<file path="src/rtl/coin_sequencer.sv">
// coin_sequencer: synchronises/debounces coin sensors, queues coin codes, streams them to the vending FSM.
// Optional inactivity auto-flush enabled by defining COIN_TIMEOUT_EN.
module coin_sequencer #(
  parameter int unsigned DEBOUNCE_CYCLES = 4,
  parameter int unsigned FIFO_DEPTH      = 4,
  parameter int unsigned TIMEOUT_CYCLES  = 1000
) (
  input  logic                              clk,
  input  logic                              rst,
  input  logic                              coin5,
  input  logic                              coin10,
  input  logic                              vend_req,
  output logic [1:0]                        coin_out,
  output logic                              busy,
  output logic                              coin_reject,
  output logic [$clog2(FIFO_DEPTH+1)-1:0]   coin_count
);

  localparam int unsigned DW = $clog2(DEBOUNCE_CYCLES + 1);
  localparam int unsigned AW = $clog2(FIFO_DEPTH);
  localparam int unsigned CW = $clog2(FIFO_DEPTH + 1);

  if (DEBOUNCE_CYCLES < 1 || FIFO_DEPTH < 2 || (FIFO_DEPTH & (FIFO_DEPTH - 1)) != 0 ||
      TIMEOUT_CYCLES < 1) begin : g_param_chk
    $error("coin_sequencer: invalid parameter set");
  end

  typedef enum logic [1:0] {S_IDLE, S_COLLECT, S_FLUSH, S_TERM} state_t;

  state_t          r_state, w_state_nx;
  logic            r_s5_meta, r_s5_sync, r_s10_meta, r_s10_sync;
  logic [DW-1:0]   r_cnt5, r_cnt10;
  logic            r_ev5, r_ev10;
  logic [1:0]      r_mem [FIFO_DEPTH];
  logic [AW-1:0]   r_wr, r_rd;
  logic [CW-1:0]   r_count;
  logic [1:0]      r_coin_out;
  logic            r_busy, r_reject;

  logic            w_push, w_pop, w_reject_nx, w_busy_nx, w_timeout;
  logic            w_ev_any, w_both, w_full, w_accept;
  logic [1:0]      w_code, w_out_nx;

  // Two-flop synchronisers and saturating debounce counters; event pulses once per rising level.
  always_ff @(posedge clk) begin
    if (rst) begin
      r_s5_meta  <= 1'b0;
      r_s5_sync  <= 1'b0;
      r_s10_meta <= 1'b0;
      r_s10_sync <= 1'b0;
      r_cnt5     <= '0;
      r_cnt10    <= '0;
      r_ev5      <= 1'b0;
      r_ev10     <= 1'b0;
    end else begin
      r_s5_meta  <= coin5;
      r_s5_sync  <= r_s5_meta;
      r_s10_meta <= coin10;
      r_s10_sync <= r_s10_meta;
      if (!r_s5_sync)                            r_cnt5 <= '0;
      else if (r_cnt5 != DW'(DEBOUNCE_CYCLES))   r_cnt5 <= r_cnt5 + DW'(1);
      if (!r_s10_sync)                           r_cnt10 <= '0;
      else if (r_cnt10 != DW'(DEBOUNCE_CYCLES))  r_cnt10 <= r_cnt10 + DW'(1);
      r_ev5  <= r_s5_sync  && (r_cnt5  == DW'(DEBOUNCE_CYCLES - 1));
      r_ev10 <= r_s10_sync && (r_cnt10 == DW'(DEBOUNCE_CYCLES - 1));
    end
  end

  assign w_ev_any = r_ev5 | r_ev10;
  assign w_both   = r_ev5 & r_ev10;
  assign w_code   = r_ev10 ? 2'b10 : 2'b01;
  assign w_full   = (r_count == CW'(FIFO_DEPTH));
  assign w_accept = w_ev_any && !w_both && !w_full;

`ifdef COIN_TIMEOUT_EN
  localparam int unsigned TW = $clog2(TIMEOUT_CYCLES + 1);
  logic [TW-1:0] r_timer;

  // Inactivity timer: runs only in COLLECT, restarts on every push.
  always_ff @(posedge clk) begin
    if (rst || r_state != S_COLLECT || w_push) r_timer <= '0;
    else if (!w_timeout)                       r_timer <= r_timer + TW'(1);
  end

  assign w_timeout = (r_state == S_COLLECT) && (r_timer == TW'(TIMEOUT_CYCLES - 1));
`else
  assign w_timeout = 1'b0;
`endif

  always_ff @(posedge clk) begin
    if (rst) r_state <= S_IDLE;
    else     r_state <= w_state_nx;
  end

  always_comb begin
    w_state_nx  = r_state;
    w_push      = 1'b0;
    w_pop       = 1'b0;
    w_reject_nx = 1'b0;
    w_busy_nx   = 1'b0;
    w_out_nx    = 2'b00;
    case (r_state)
      S_IDLE: begin
        if (w_accept) begin
          w_push     = 1'b1;
          w_state_nx = S_COLLECT;
        end else if (w_ev_any) begin
          w_reject_nx = 1'b1;
        end
      end
      S_COLLECT: begin
        if (w_accept)      w_push      = 1'b1;
        else if (w_ev_any) w_reject_nx = 1'b1;
        // A coin arriving with vend_req is pushed this cycle and so joins the stream.
        if (vend_req || (w_timeout && !w_push)) w_state_nx = S_FLUSH;
      end
      S_FLUSH: begin
        w_busy_nx   = 1'b1;
        w_reject_nx = w_ev_any;
        if (r_count != '0) begin
          w_pop    = 1'b1;
          w_out_nx = r_mem[r_rd];
        end
        if (r_count <= CW'(1)) w_state_nx = S_TERM;
      end
      S_TERM: begin
        w_busy_nx   = 1'b1;
        w_reject_nx = w_ev_any;
        w_state_nx  = S_IDLE;
      end
      default: w_state_nx = S_IDLE;
    endcase
  end

  // Coin FIFO; occupancy count tells full from empty since pointers wrap.
  always_ff @(posedge clk) begin
    if (rst) begin
      for (int i = 0; i < int'(FIFO_DEPTH); i++) r_mem[i] <= 2'b00;
      r_wr    <= '0;
      r_rd    <= '0;
      r_count <= '0;
    end else begin
      if (w_push) begin
        r_mem[r_wr] <= w_code;
        r_wr        <= r_wr + AW'(1);
      end
      if (w_pop) r_rd <= r_rd + AW'(1);
      if (w_push && !w_pop)      r_count <= r_count + CW'(1);
      else if (w_pop && !w_push) r_count <= r_count - CW'(1);
    end
  end

  always_ff @(posedge clk) begin
    if (rst) begin
      r_coin_out <= 2'b00;
      r_busy     <= 1'b0;
      r_reject   <= 1'b0;
    end else begin
      r_coin_out <= w_out_nx;
      r_busy     <= w_busy_nx;
      r_reject   <= w_reject_nx;
    end
  end

  assign coin_out    = r_coin_out;
  assign busy        = r_busy;
  assign coin_reject = r_reject;
  assign coin_count  = r_count;

endmodule

</file>
<file path="config.mk">
export PLATFORM = ihp-sg13g2
export DESIGN_NAME = coin_sequencer
export DESIGN_NICKNAME = d
export VERILOG_FILES = /design/src/rtl/coin_sequencer.sv
export SDC_FILE = /design/constraint.sdc
export NUM_CORES = 1
export LEC_CHECK = 0
export BUFFER_PORTS_ARGS = -buffer_cell sg13g2_buf_2
export CORE_MARGIN = 18
export CORE_UTILIZATION = 40
export CTS_CLUSTER_DIAMETER = 200
export CTS_CLUSTER_SIZE = 8
export DETAILED_ROUTE_END_ITERATION = 12
export PLACE_DENSITY = 0.6
export SETUP_SLACK_MARGIN = 0.3
export SYNTH_ARGS = -nofsm -noshare
export SYNTH_HDL_FRONTEND = slang
export SYNTH_SLANG_ARGS = --single-unit
</file>
<file path="constraint.sdc">
create_clock -name clk -period 3 [get_ports clk]
set_input_delay 0 -clock clk [delete_from_list [all_inputs] [get_ports clk]]
set_output_delay 0 -clock clk [all_outputs]
set_load 0.01 [all_outputs]
</file>
* Word-level counts from Yosys, hierarchy flattened
Memories as Yosys holds them, arrays and structs flattened. A register that Yosys moved wholly into a read port is not among the register bits.
Cells that the tools add are included.
** Operators by class
- $add $sub $neg :: 6
- Magnitude comparators :: 1
- Eq/ne operators :: 11
- Muxes and demuxes :: 23
- Bitwise gates (word level) :: 6
- Reduce and logical (&&, ||, !) cells :: 20
** Operators with widths (number)
- 1-bit 2-to-1 mux :: 13
- 2-bit 2-to-1 mux :: 6
- 2-bit OR reduction :: 5
- 3-bit by 1-bit adder with 3-bit output, second input constant :: 3
- 2-bit case mux with 4 select lines :: 1
- 3-bit by 2-bit equality test with 1-bit output, second input constant :: 2
- 1-bit logical AND :: 6
- 3-bit 2-to-1 mux :: 2
- 2-bit inequality test, second input constant :: 3
- 3-bit inequality test, second input constant :: 2
- 2-bit by 1-bit adder with 2-bit output, second input constant :: 2
- 2-bit equality test, second input constant :: 2
- 1-bit logical NOT :: 4
- 1-bit NOT :: 4
- 3-bit equality test, second input constant :: 1
- 3-bit by 1-bit less-or-equal comparator with 1-bit output, second input constant :: 1
- 3-bit AND reduction :: 1
- 3-bit nonzero test :: 1
- 3-bit OR reduction :: 1
- 3-bit by 1-bit subtractor with 3-bit output, second input constant :: 1
- 2-bit by 1-bit equality test with 1-bit output, second input constant :: 1
- 2-bit logical NOT :: 1
- 1-bit case mux with 2 select lines :: 1
- 2-bit nonzero test :: 1
- 2 further kinds :: 2
** Storage, ports and cells
- Register bits :: 23
- Memory bits (writable) :: 8
- Input bits :: 5
- Output and inout bits :: 7
- Memories :: 1
** Memories
- r_mem :: words 4, width 2, read ports 1, clocked after Yosys merged registers in 1, wr ports 4, RTL line 34 : logic [1:0] r_mem [FIFO_DEPTH];

* Depth between registers and ports, before layout
Gate-level depths: netlist (run 1).
- Depth after elaboration :: 11
- Depth in mapped cells :: 6

* Least setup slack after synthesis (run 1)
No wires, ideal clock.
- Path type :: register -> register
- Start :: register r_count[1], in the netlist coin_count[1]
- End :: memory r_mem[0][0]
- Arrival :: 0.886 ns
- Data required time :: 2.878 ns
- Slack :: 1.992 ns
- Cell stages (with the launch flop) :: 7
- Buffers on the path :: 2
- Clock period less this slack :: 1.008 ns
- Path through :: dfrbpq_1 -> buf_8 -> nor2_2 -> a221oi_1 -> buf_2 -> and3_1 -> mux2_1
** RTL lines
- from (decl) :: RTL line 36 : logic [CW-1:0] r_count;
- from (signal assigned) :: RTL line 148 : if (w_push && !w_pop) r_count <= r_count + CW'(1);
- from (signal assigned) :: RTL line 149 : else if (w_pop && !w_push) r_count <= r_count - CW'(1);
- to (decl) :: RTL line 34

==> reports/summary.md, run 1 <==
• **number of diodes added for antenna fixing** 0
• **cell area after placement** 3090 µm²
• **Num Clock Sinks** 33
• **instance count of the mapped netlist** 141
• **worst endpoint required time** 3100 ps
• **wire length of the first global-routing pass** 6.40 mm
• **initial antenna violation count** 0
• **1st-pass router iterations** 4
• **commonest cells after routing, fill and taps aside** dfrbpq_1 (33), tiehi (33), nor2b_1 (18)
• **Starting Density** 42.3%
• **detailed-route wire length** 3.67 mm
• **placeable core region** 6590 µm²
• **clock latency at the later pin of the worst-skew pair** 220 ps
• **hold violation total from the final report** 0
• **kind of start point of the critical path** register
• **DP HPWL** 2.77 mm
• **pins over their fanout limit** 0
• **total number of placement rows** 21
• **VDD IR max** 0.000911 V
• **total clock buffers created by CTS** 9
• **number of levels in the clock H-tree** 3
• **slew margin rel.** 83.1%
• **Cell Pwr Density** 253 nW/µm²
• **number of synthesized register bits** 33
• **Non-Filler Cell Area, Final** 3310 µm²
• **classification of the worst setup path** register to register
• **startpoint of the most critical register-to-register path** coin_count[0]
• **maximum operating frequency** 803 MHz
• **syn_area_per_cell** 19.8 µm²
• **total congestion overflow** 0
• **final critical-path share of the clock period** 41.5%
• **clock tree root buffer cell** buf_4
• **final count of negative-setup-slack endpoints** 0
• **die width** 119 µm
• **area growth from synthesis to final layout** 18.8%
• **fin crit period** 1240 ps
• **Critical Path Start** coin_count[0]
• **die extent in y** 119 µm
• **clock-pin transition on the worst setup and hold timing paths** 40 ps
• **final setup TNS** 0 ps
• **Max clock buf depth** 2
• **endpoint type of the worst setup path** register
• **Die Footprint** 14,300 µm²
• **area of the mapped netlist** 2790 µm²
• **P_leak** 217 nW
• **CP arrival** 1350 ps
• **IO Pins** 12
• **nets@finish** 203
• **transition time of the tightest slew-check pin** 424 ps
• **leading register cell type out of synthesis** dfrbpq_1
• **number of distinct library cells after synthesis** 27
• **post-CTS setup buffer count** 0
• **DRC errors left** 0
• **total via count after detailed routing** 1,011
• **DR iter-0 viols** 20
• **result of the run** finished clean
• **critical hold path startpoint** rst
• **routed length per instance** 18.1 µm
• **sequential fraction of the synthesis area** 58.0%
• **yosys warns** 1
• **number of maximum-capacitance violations** 0
• **all-layer global routing usage** 4.22%
• **largest net degree at the start of global routing** 9
• **setup repair after global routing missed its margin** no
• **vias in the first global route** 1,102
• **Final ANT Viol Nets** 0
• **Final Max Slew Viols** 0
• **HP Class** primary input to register
• **share of layout cells above drive strength 1** 10.3%
• **skew final** 3.09 ps
• **CTS tree** built
• **buffers added on ports** 11
• **maximum fanout along the worst path** 8
• **via/cell ratio** 4.98
• **Tap Count** 0
• **final weighted congestion in routability-driven placement** 0.464
==> worst paths after layout <==
kind	to	slack (ps)	cells after the start
worst min-delay path	coin_count[1]	40	4
worst min register to register	r_s10_sync	260	1
worst max register to register	r_mem[1][1]	1760	4
worst max-delay path	r_mem[1][1]	1760	4
==> critical path, stage by stage (launching register included) <==
cell and delay [ps]:
dfrbpq_1 260, nor2_2 80, a221oi_1 360, nand3_1 250, mux2_1 180
==> metal layers <==
metal | wire (µm) | vias to the layer above | global-route usage, %
Metal1 | - | 588 | -
Metal2 | 2110 | 411 | 11.4
Metal3 | 1470 | 12 | 6.13
Metal4 | 90 | 0 | 0
Metal5 | 0 | - | 0
==> synth_stat cells (2+ instances only) <==
master	number	area [µm²]
a21o_1	3	38.1
a21oi_1	6	54.4
a221oi_1	2	29.0
buf_1	4	29.0
dfrbpq_1	33	1620
inv_1	7	38.1
mux2_1	9	163
mux4_1	2	76.2
nand2_1	6	43.5
nand2b_1	4	36.3
nand3_1	4	36.3
nor2_1	10	72.6
nor2b_1	18	163
nor3_1	8	72.6
o21ai_1	5	45.4
or3_1	2	25.4
xnor2_1	5	72.6
xor2_1	4	58.1
==> sequential cells by signal (all words and copies together) (netlist names) <==
register	flops
r_s5_sync	1
r_mem	8
r_s5_meta	1
r_rd	2
coin_out	2
coin_reject	1
r_wr	2
r_ev10	1
r_s10_meta	1
r_state	2
r_s10_sync	1
coin_count	3
r_cnt5	3
busy	1
r_ev5	1
r_cnt10	3
==> where the power goes <==
group,internal (mW),switching [mW]
clock,0.117,0.106
combinational,0.00611,0.0104
sequential,0.597,0.000760
==> kinds of logic (layout without fill, tap and decap cells) <==
kind of cell / after synthesis / after routing / synth area share (%)
and+or+nand+nor: 57 / 57 / 18.4
DFF: 33 / 33 / 58.0
AOI/OAI and AO/OA: 16 / 16 / 5.99
buffers and inverters: 14 / 44 / 4.10
muxes: 11 / 11 / 8.59
xor gates and xnor gates: 9 / 9 / 4.69
other: 1 / 33 / 0.260
==> layout make-up <==
type | count | area [µm²]
clock buffers | 9 | 131
clock inverters | 7 | 38.1
fillers | 379 | 3280
inverters | 7 | 38.1
multi-input cells | 93 | 1050
flip-flops and latches | 33 | 1620
tie cells | 33 | 240
repair buffers | 21 | 200
==> stage by stage <==
step	total power, mW	std cells	hold slack, ps	setup slack (ps)	util (%)
floorplan	0.615	173	90.1	1990	-
finish	0.838	203	44.2	1760	50.2
global placement	0.618	184	154	1790	46.9
global route	0.874	203	61.8	1570	50.2
detailed placement	0.619	184	156	1740	46.9
CTS	0.847	203	45.1	1730	50.2
==> timing repair <==
item / CTS / global route
resized for setup: 0 / 0
endpoints found under the hold margin: 4 / 0
hold buffers: 3 / 0
Power figures use the tool's default switching activity.
==> run 2, diff against run 1 <==
- clock period: 3 -> 1.25 ns (I/O delays scaled with it)
==> reports/summary.md, run 2 (synthesis results as in run 1) <==
• **DP HPWL** 2.77 mm
• **Final ANT Viol Nets** 0
• **worst flop-to-flop path endpoint** r_mem[0][1]
• **capturing element of the worst setup path** r_mem[0][1]
• **Num Clock Sinks** 33
• **total via count after detailed routing** 1,025
• **Final Max Slew Viols** 0
• **wl on Metal2** 2.06 mm
• **hold violation total from the final report** 0
• **die width** 119 µm
• **sequential share of power** 71.2%
• **Cell Pwr Density** 603 nW/µm²
• **fin crit period** 1000 ps
• **length of routed Metal3 wiring** 1.54 mm
• **maximum fanout along the worst path** 6
• **slew margin rel.** 93.2%
• **classification of the worst setup path** register to register
• **clock tree root buffer cell** buf_4
• **buffers added on ports** 11
• **total number of placement rows** 21
• **detailed-route wire length** 3.73 mm
• **share of total power in combinational logic** 2.0%
• **P_leak** 216 nW
• **Tap Count** 0
• **transition time of the tightest slew-check pin** 171 ps
• **Die Footprint** 14,300 µm²
• **number of diodes added for antenna fixing** 0
• **startpoint of the most critical register-to-register path** r_ev5
• **cell area after placement** 3110 µm²
• **largest net degree at the start of global routing** 9
• **HP Class** primary input to register
• **final setup TNS** 0 ps
• **VDD IR max** 0.00304 V
• **most frequent standard cell in the layout excluding fill and tap cells** tiehi
• **total congestion overflow** 0
• **max reg flops** 8
• **pins over their fanout limit** 0
• **final weighted congestion in routability-driven placement** 0.464
• **result of the run** finished clean
• **Metal4 wire length** 136 µm
• **switch share** 14.3%
• **number of cells in the design after placement** 186
• **DRC errors left** 0
• **vias in the first global route** 1,129
• **area growth from synthesis to final layout** 20.1%
• **routed length per instance** 18.1 µm
• **placeable core region** 6590 µm²
• **endpoint type of the worst setup path** register
• **smallest setup slack after layout** 246 ps
• **final critical-path share of the clock period** 80.4%
• **maximum operating frequency** 996 MHz
• **IO Pins** 12
• **1st-pass router iterations** 4
• **Non-Filler Cell Area, Final** 3350 µm²
• **part of the power in the clock network** 26.9%
• **final count of negative-setup-slack endpoints** 0
• **worst endpoint required time** 1360 ps
• **register bank with the most flops** r_mem
• **CP arrival** 1110 ps
• **CTS tree** built
• **kind of start point of the critical path** register
• **commonest cells after routing, fill and taps aside** tiehi (33), dfrbpq_1 (29), nor2b_1 (17)
• **via/cell ratio** 4.98
• **die extent in y** 119 µm
• **clock-pin transition on the worst setup and hold timing paths** 40 ps
• **setup repair after global routing missed its margin** yes
• **number of levels in the clock H-tree** 3
• **Starting Density** 42.3%
• **total clock buffers created by CTS** 9
• **Critical Path Start** r_ev5
• **number of maximum-capacitance violations** 0
• **total power of the final layout** 2.02 mW
• **switching power of the nets** 0.288 mW
• **all-layer global routing usage** 4.28%
• **Highest Signal Layer** Metal4
• **Setup WS pre-CTS** 87.9 ps
• **DR iter-0 viols** 83
• **wire length of the first global-routing pass** 6.47 mm
• **nets@finish** 206
• **Int Pwr** 1.73 mW
• **initial antenna violation count** 0
• **register-to-register path setup slack** 250 ps
• **share of layout cells above drive strength 1** 13.1%
• **Max clock buf depth** 2
• **total of fill cells in the finished design** 377
• **Worst R2R Path Depth** 5
• **skew final** 4.21 ps
• **Layout Cells excl Fill** 206
• **clock latency at the later pin of the worst-skew pair** 220 ps
==> run 2: changes by cell type in the layout (fill, tap and decap cells not counted) <==
cell,delta
buf_2,+1
nor2b_1,-1
dfrbpq_1,-4
nor2b_2,+1
dfrbpq_2,+4
buf_1,+2
==> run 2: per-layer routing <==
layer | vias up | GRT usage [%]
Metal1 | 595 | -
Metal2 | 410 | 10.8
Metal3 | 20 | 6.81
Metal4 | 0 | 0
Metal5 | - | 0
==> run 2: worst min path at each step <==
stage | startpoint | endpoint | slack, ps | cells after the start
after global placement | coin5 | r_s5_meta | 150 | 2
after global routing | rst | coin_count[1] | 50 | 4
after detailed placement | coin10 | r_s10_meta | 160 | 2
after floorplan | coin10 | r_s10_meta | 90 | 1
final | rst | coin_count[1] | 30 | 4
after CTS | rst | coin_count[1] | 20 | 4
==> run 2: stage by stage <==
step,hold WS [ps],utilization (%)
floorplan,90.1,-
global placement,154,47.2
detailed placement,156,47.2
CTS,23.9,50.7
global route,52.2,50.8
finish,28.6,50.8
==> run 2: area by class of cell <==
class / count / area, µm² / share of cell area (%)
sequential: 33 / 1620 / 48.5
clock inverter: 7 / 38.1 / 1.14
tie: 33 / 240 / 7.16
clock buffer: 9 / 131 / 3.90
inverter: 7 / 38.1 / 1.14
multi-input combinational: 93 / 1050 / 31.5
timing repair buffer: 24 / 223 / 6.67
==> run 2: worst max-delay path, stage by stage (launching register included) <==
cell and delay, ps:
dfrbpq_2 200, nand2b_1 90, a221oi_1 150, buf_2 130
and3_1 150, mux2_1 170
==> run 2: timing repair <==
action | CTS | global route
setup buffers | 1 | 0
endpoints found under the hold margin | 4 | 0
pin swaps | 2 | 2
resized for setup | 1 | 1
setup endpoints to repair | 11 | 15
hold buffers | 3 | 0
==> run 2: power groups by stage <==
stage	registers, mW	clock network [mW]	logic, mW
2_1_floorplan	1.45	0	0.0233
4_1_cts	1.44	0.562	0.0380
3_3_place_gp	1.45	0	0.0320
6_report	1.44	0.542	0.0394
3_5_place_dp	1.45	0	0.0323
5_1_grt	1.43	0.622	0.0456
==> run 3, diff against run 2 <==
- ABC_AREA: not set -> 1
- PLACE_DENSITY: 0.6 -> 0.62
- clock period: 1.25 -> 0.9 ns (I/O delays scaled with it)
==> reports/summary.md, run 3 <==
• **via/cell ratio** 4.82
• **area growth from synthesis to final layout** 34.5%
• **classification of the worst setup path** register to register
• **Reg area** 1630 µm²
• **maximum operating frequency** 1150 MHz
• **HP Class** primary input to register
• **detailed-route wire length** 4.67 mm
• **total via count after detailed routing** 1,334
• **Num Clock Sinks** 33
• **yosys warns** 1
• **nets@finish** 277
• **all-layer global routing usage** 4.79%
• **DR iter-0 viols** 41
• **largest net degree at the start of global routing** 9
• **maximum fanout along the worst path** 5
• **initial antenna violation count** 0
• **biggest area consumer among synthesized cells** dfrbpq_1
• **final weighted congestion in routability-driven placement** 0.448
• **commonest cells after routing, fill and taps aside** nand2_1 (33), tiehi (33), inv_1 (24), dfrbpq_1 (24), buf_1 (20)
• **sequential fraction of the synthesis area** 56.8%
• **worst endpoint required time** 1000 ps
• **most numerous cell in the Yosys netlist** nand2_1
• **Die Footprint** 14,500 µm²
• **final core utilization** 54.9%
• **syn_area_per_cell** 15.3 µm²
• **result of the run** finished clean
• **smallest setup slack after layout** 33.7 ps
• **Tap Count** 0
• **transition time of the tightest slew-check pin** 195 ps
• **VDD IR max** 0.0117 V
• **final critical-path share of the clock period** 96.3%
• **total clock buffers created by CTS** 9
• **biggest cell delay along the critical path** 200 ps
• **pins over their fanout limit** 0
• **endpoint type of the worst setup path** register
• **total number of placement rows** 22
• **most repeated library cell on the critical path** nand2_2
• **DP HPWL** 3.24 mm
• **most area-consuming cells after synthesis** dfrbpq_1 (57%), nand2_1 (9.7%), nor2_1 (5.6%)
• **share of layout cells above drive strength 1** 28.5%
• **Max clock buf depth** 2
• **routed length per instance** 16.9 µm
• **die extent in y** 120 µm
• **Crit-path slowest cell** dfrbpq_2
• **IO Pins** 12
• **fin crit period** 866 ps
• **max reg flops** 8
• **CTS tree** built
• **buffers added on ports** 11
• **final count of negative-setup-slack endpoints** 0
• **Metal4 wire length** 49 µm
• **length of routed Metal3 wiring** 1.82 mm
• **setup repair after global routing missed its margin** yes
• **slew margin rel.** 92.2%
• **final setup TNS** 0 ps
• **Multi-input gate area** 1180 µm²
• **wl on Metal2** 2.81 mm
• **area of the mapped netlist** 2850 µm²
• **skew final** 1.57 ps
• **1st-pass router iterations** 4
• **number of synthesized register bits** 33
• **register bank with the most flops** r_mem
• **kind of start point of the critical path** register
• **worst-path cell chain** nor2_2 -> nand2_2 -> nand2_2 -> buf_4 -> nand2_2 -> buf_1 -> nor2_2
• **placeable core region** 6990 µm²
• **total power of the final layout** 2.85 mW
• **number of distinct library cells after synthesis** 20
• **Final ANT Viol Nets** 0
• **Starting Density** 40.8%
• **commonest cells in the synthesized netlist** nand2_1 (38), dfrbpq_1 (33), nor2_1 (22)
• **clock tree root buffer cell** buf_4
• **fraction of post-synthesis cell area in the top cell type by area** 56.8%
• **wire length of the first global-routing pass** 7.36 mm
• **DRC errors left** 0
• **Setup WS pre-CTS** 45.0 ps
• **total of fill cells in the finished design** 421
• **Final Max Slew Viols** 0
• **number of diodes added for antenna fixing** 0
• **vias in the first global route** 1,295
• **instance count of the mapped netlist** 186
• **hold violation total from the final report** 0
• **die width** 120 µm
• **leading register cell type out of synthesis** dfrbpq_1
• **P_leak** 213 nW
• **Cell Pwr Density** 745 nW/µm²
• **clock-pin transition on the worst setup and hold timing paths** 40 ps
• **CP arrival** 970 ps
• **number of levels in the clock H-tree** 3
• **clock latency at the later pin of the worst-skew pair** 220 ps
• **total congestion overflow** 0
• **number of maximum-capacitance violations** 0
• **final hold slack** 23.1 ps
run 3: cell types whose count changed after synthesis, sizes merged, moves of 4 or more:
cell / previous run / this run
a21oi: 6 / 14
inv: 7 / 23
nor2b: 18 / 11
nor2: 11 / 25
mux2: 9 / 0
xnor2: 5 / 0
nand3: 4 / 10
buf: 7 / 2
xor2: 4 / 0
nand2: 6 / 44
run 3: critical path: cells and delay by family, from the launching register on:
kind / cells / cell delay, ps
and+or+nand+nor: 5 / 360
DFF: 1 / 200
buffers and inverters: 2 / 190
run 3: per-stage QoR:
stage                     instances  area [µm²]
after global routing            277        3830
after CTS                       267        3640
after global placement          241        3310
final                           277        3830
after floorplan                 218        3100
after detailed placement        241        3310
run 3: area by class of cell:
| class | count | area share (%) |
|---|---|---|
| multi-input combinational | 127 | 30.9 |
| timing repair buffer | 45 | 12.1 |
| inverter | 23 | 3.74 |
| tie | 33 | 6.25 |
| sequential | 33 | 42.6 |
| clock inverter | 7 | 0.994 |
| clock buffer | 9 | 3.41 |
run 3: path summary, 6_finish.rpt:
check	from	to	slack [ps]	cells after the start
max reg2reg	coin_count[0]	coin_reject	30	7
min reg2reg	r_s10_meta	r_s10_sync	260	1
max	coin_count[0]	coin_reject	30	7
min	rst	r_wr[0]	20	4
run 3: logic make-up (layout without fill, tap and decap cells):
kind of cell	Yosys count	in the layout	share of synthesized area, %
flops	33	33	56.8
simple gates	108	108	31.4
other cells	1	33	0.255
buf+inv	25	84	5.29
compound gates	19	19	6.30
run 3: power by group:
group          internal [mW]  switching, mW  total (mW)
Combinational         0.0411         0.0602       0.101
Clock                  0.389          0.350       0.739
Sequential              2.01        0.00664        2.01
Total                   2.44          0.417        2.85
run 3: timing repair:
action,CTS,global route
setup buffers,7,10
pin swaps,10,8
endpoints found under the hold margin,4,0
resized for setup,16,23
hold buffers,3,0
endpoints found under the setup margin,25,27
run 3: layer usage:
layer | part of all wire, % | track usage (%) | vias to the layer above
Metal2 | 60 | 12.9 | 559
Metal4 | 1.0 | 0 | 0
Metal3 | 39 | 6.97 | 10
Metal5 | 0 | 0 | -
Metal1 | - | - | 765
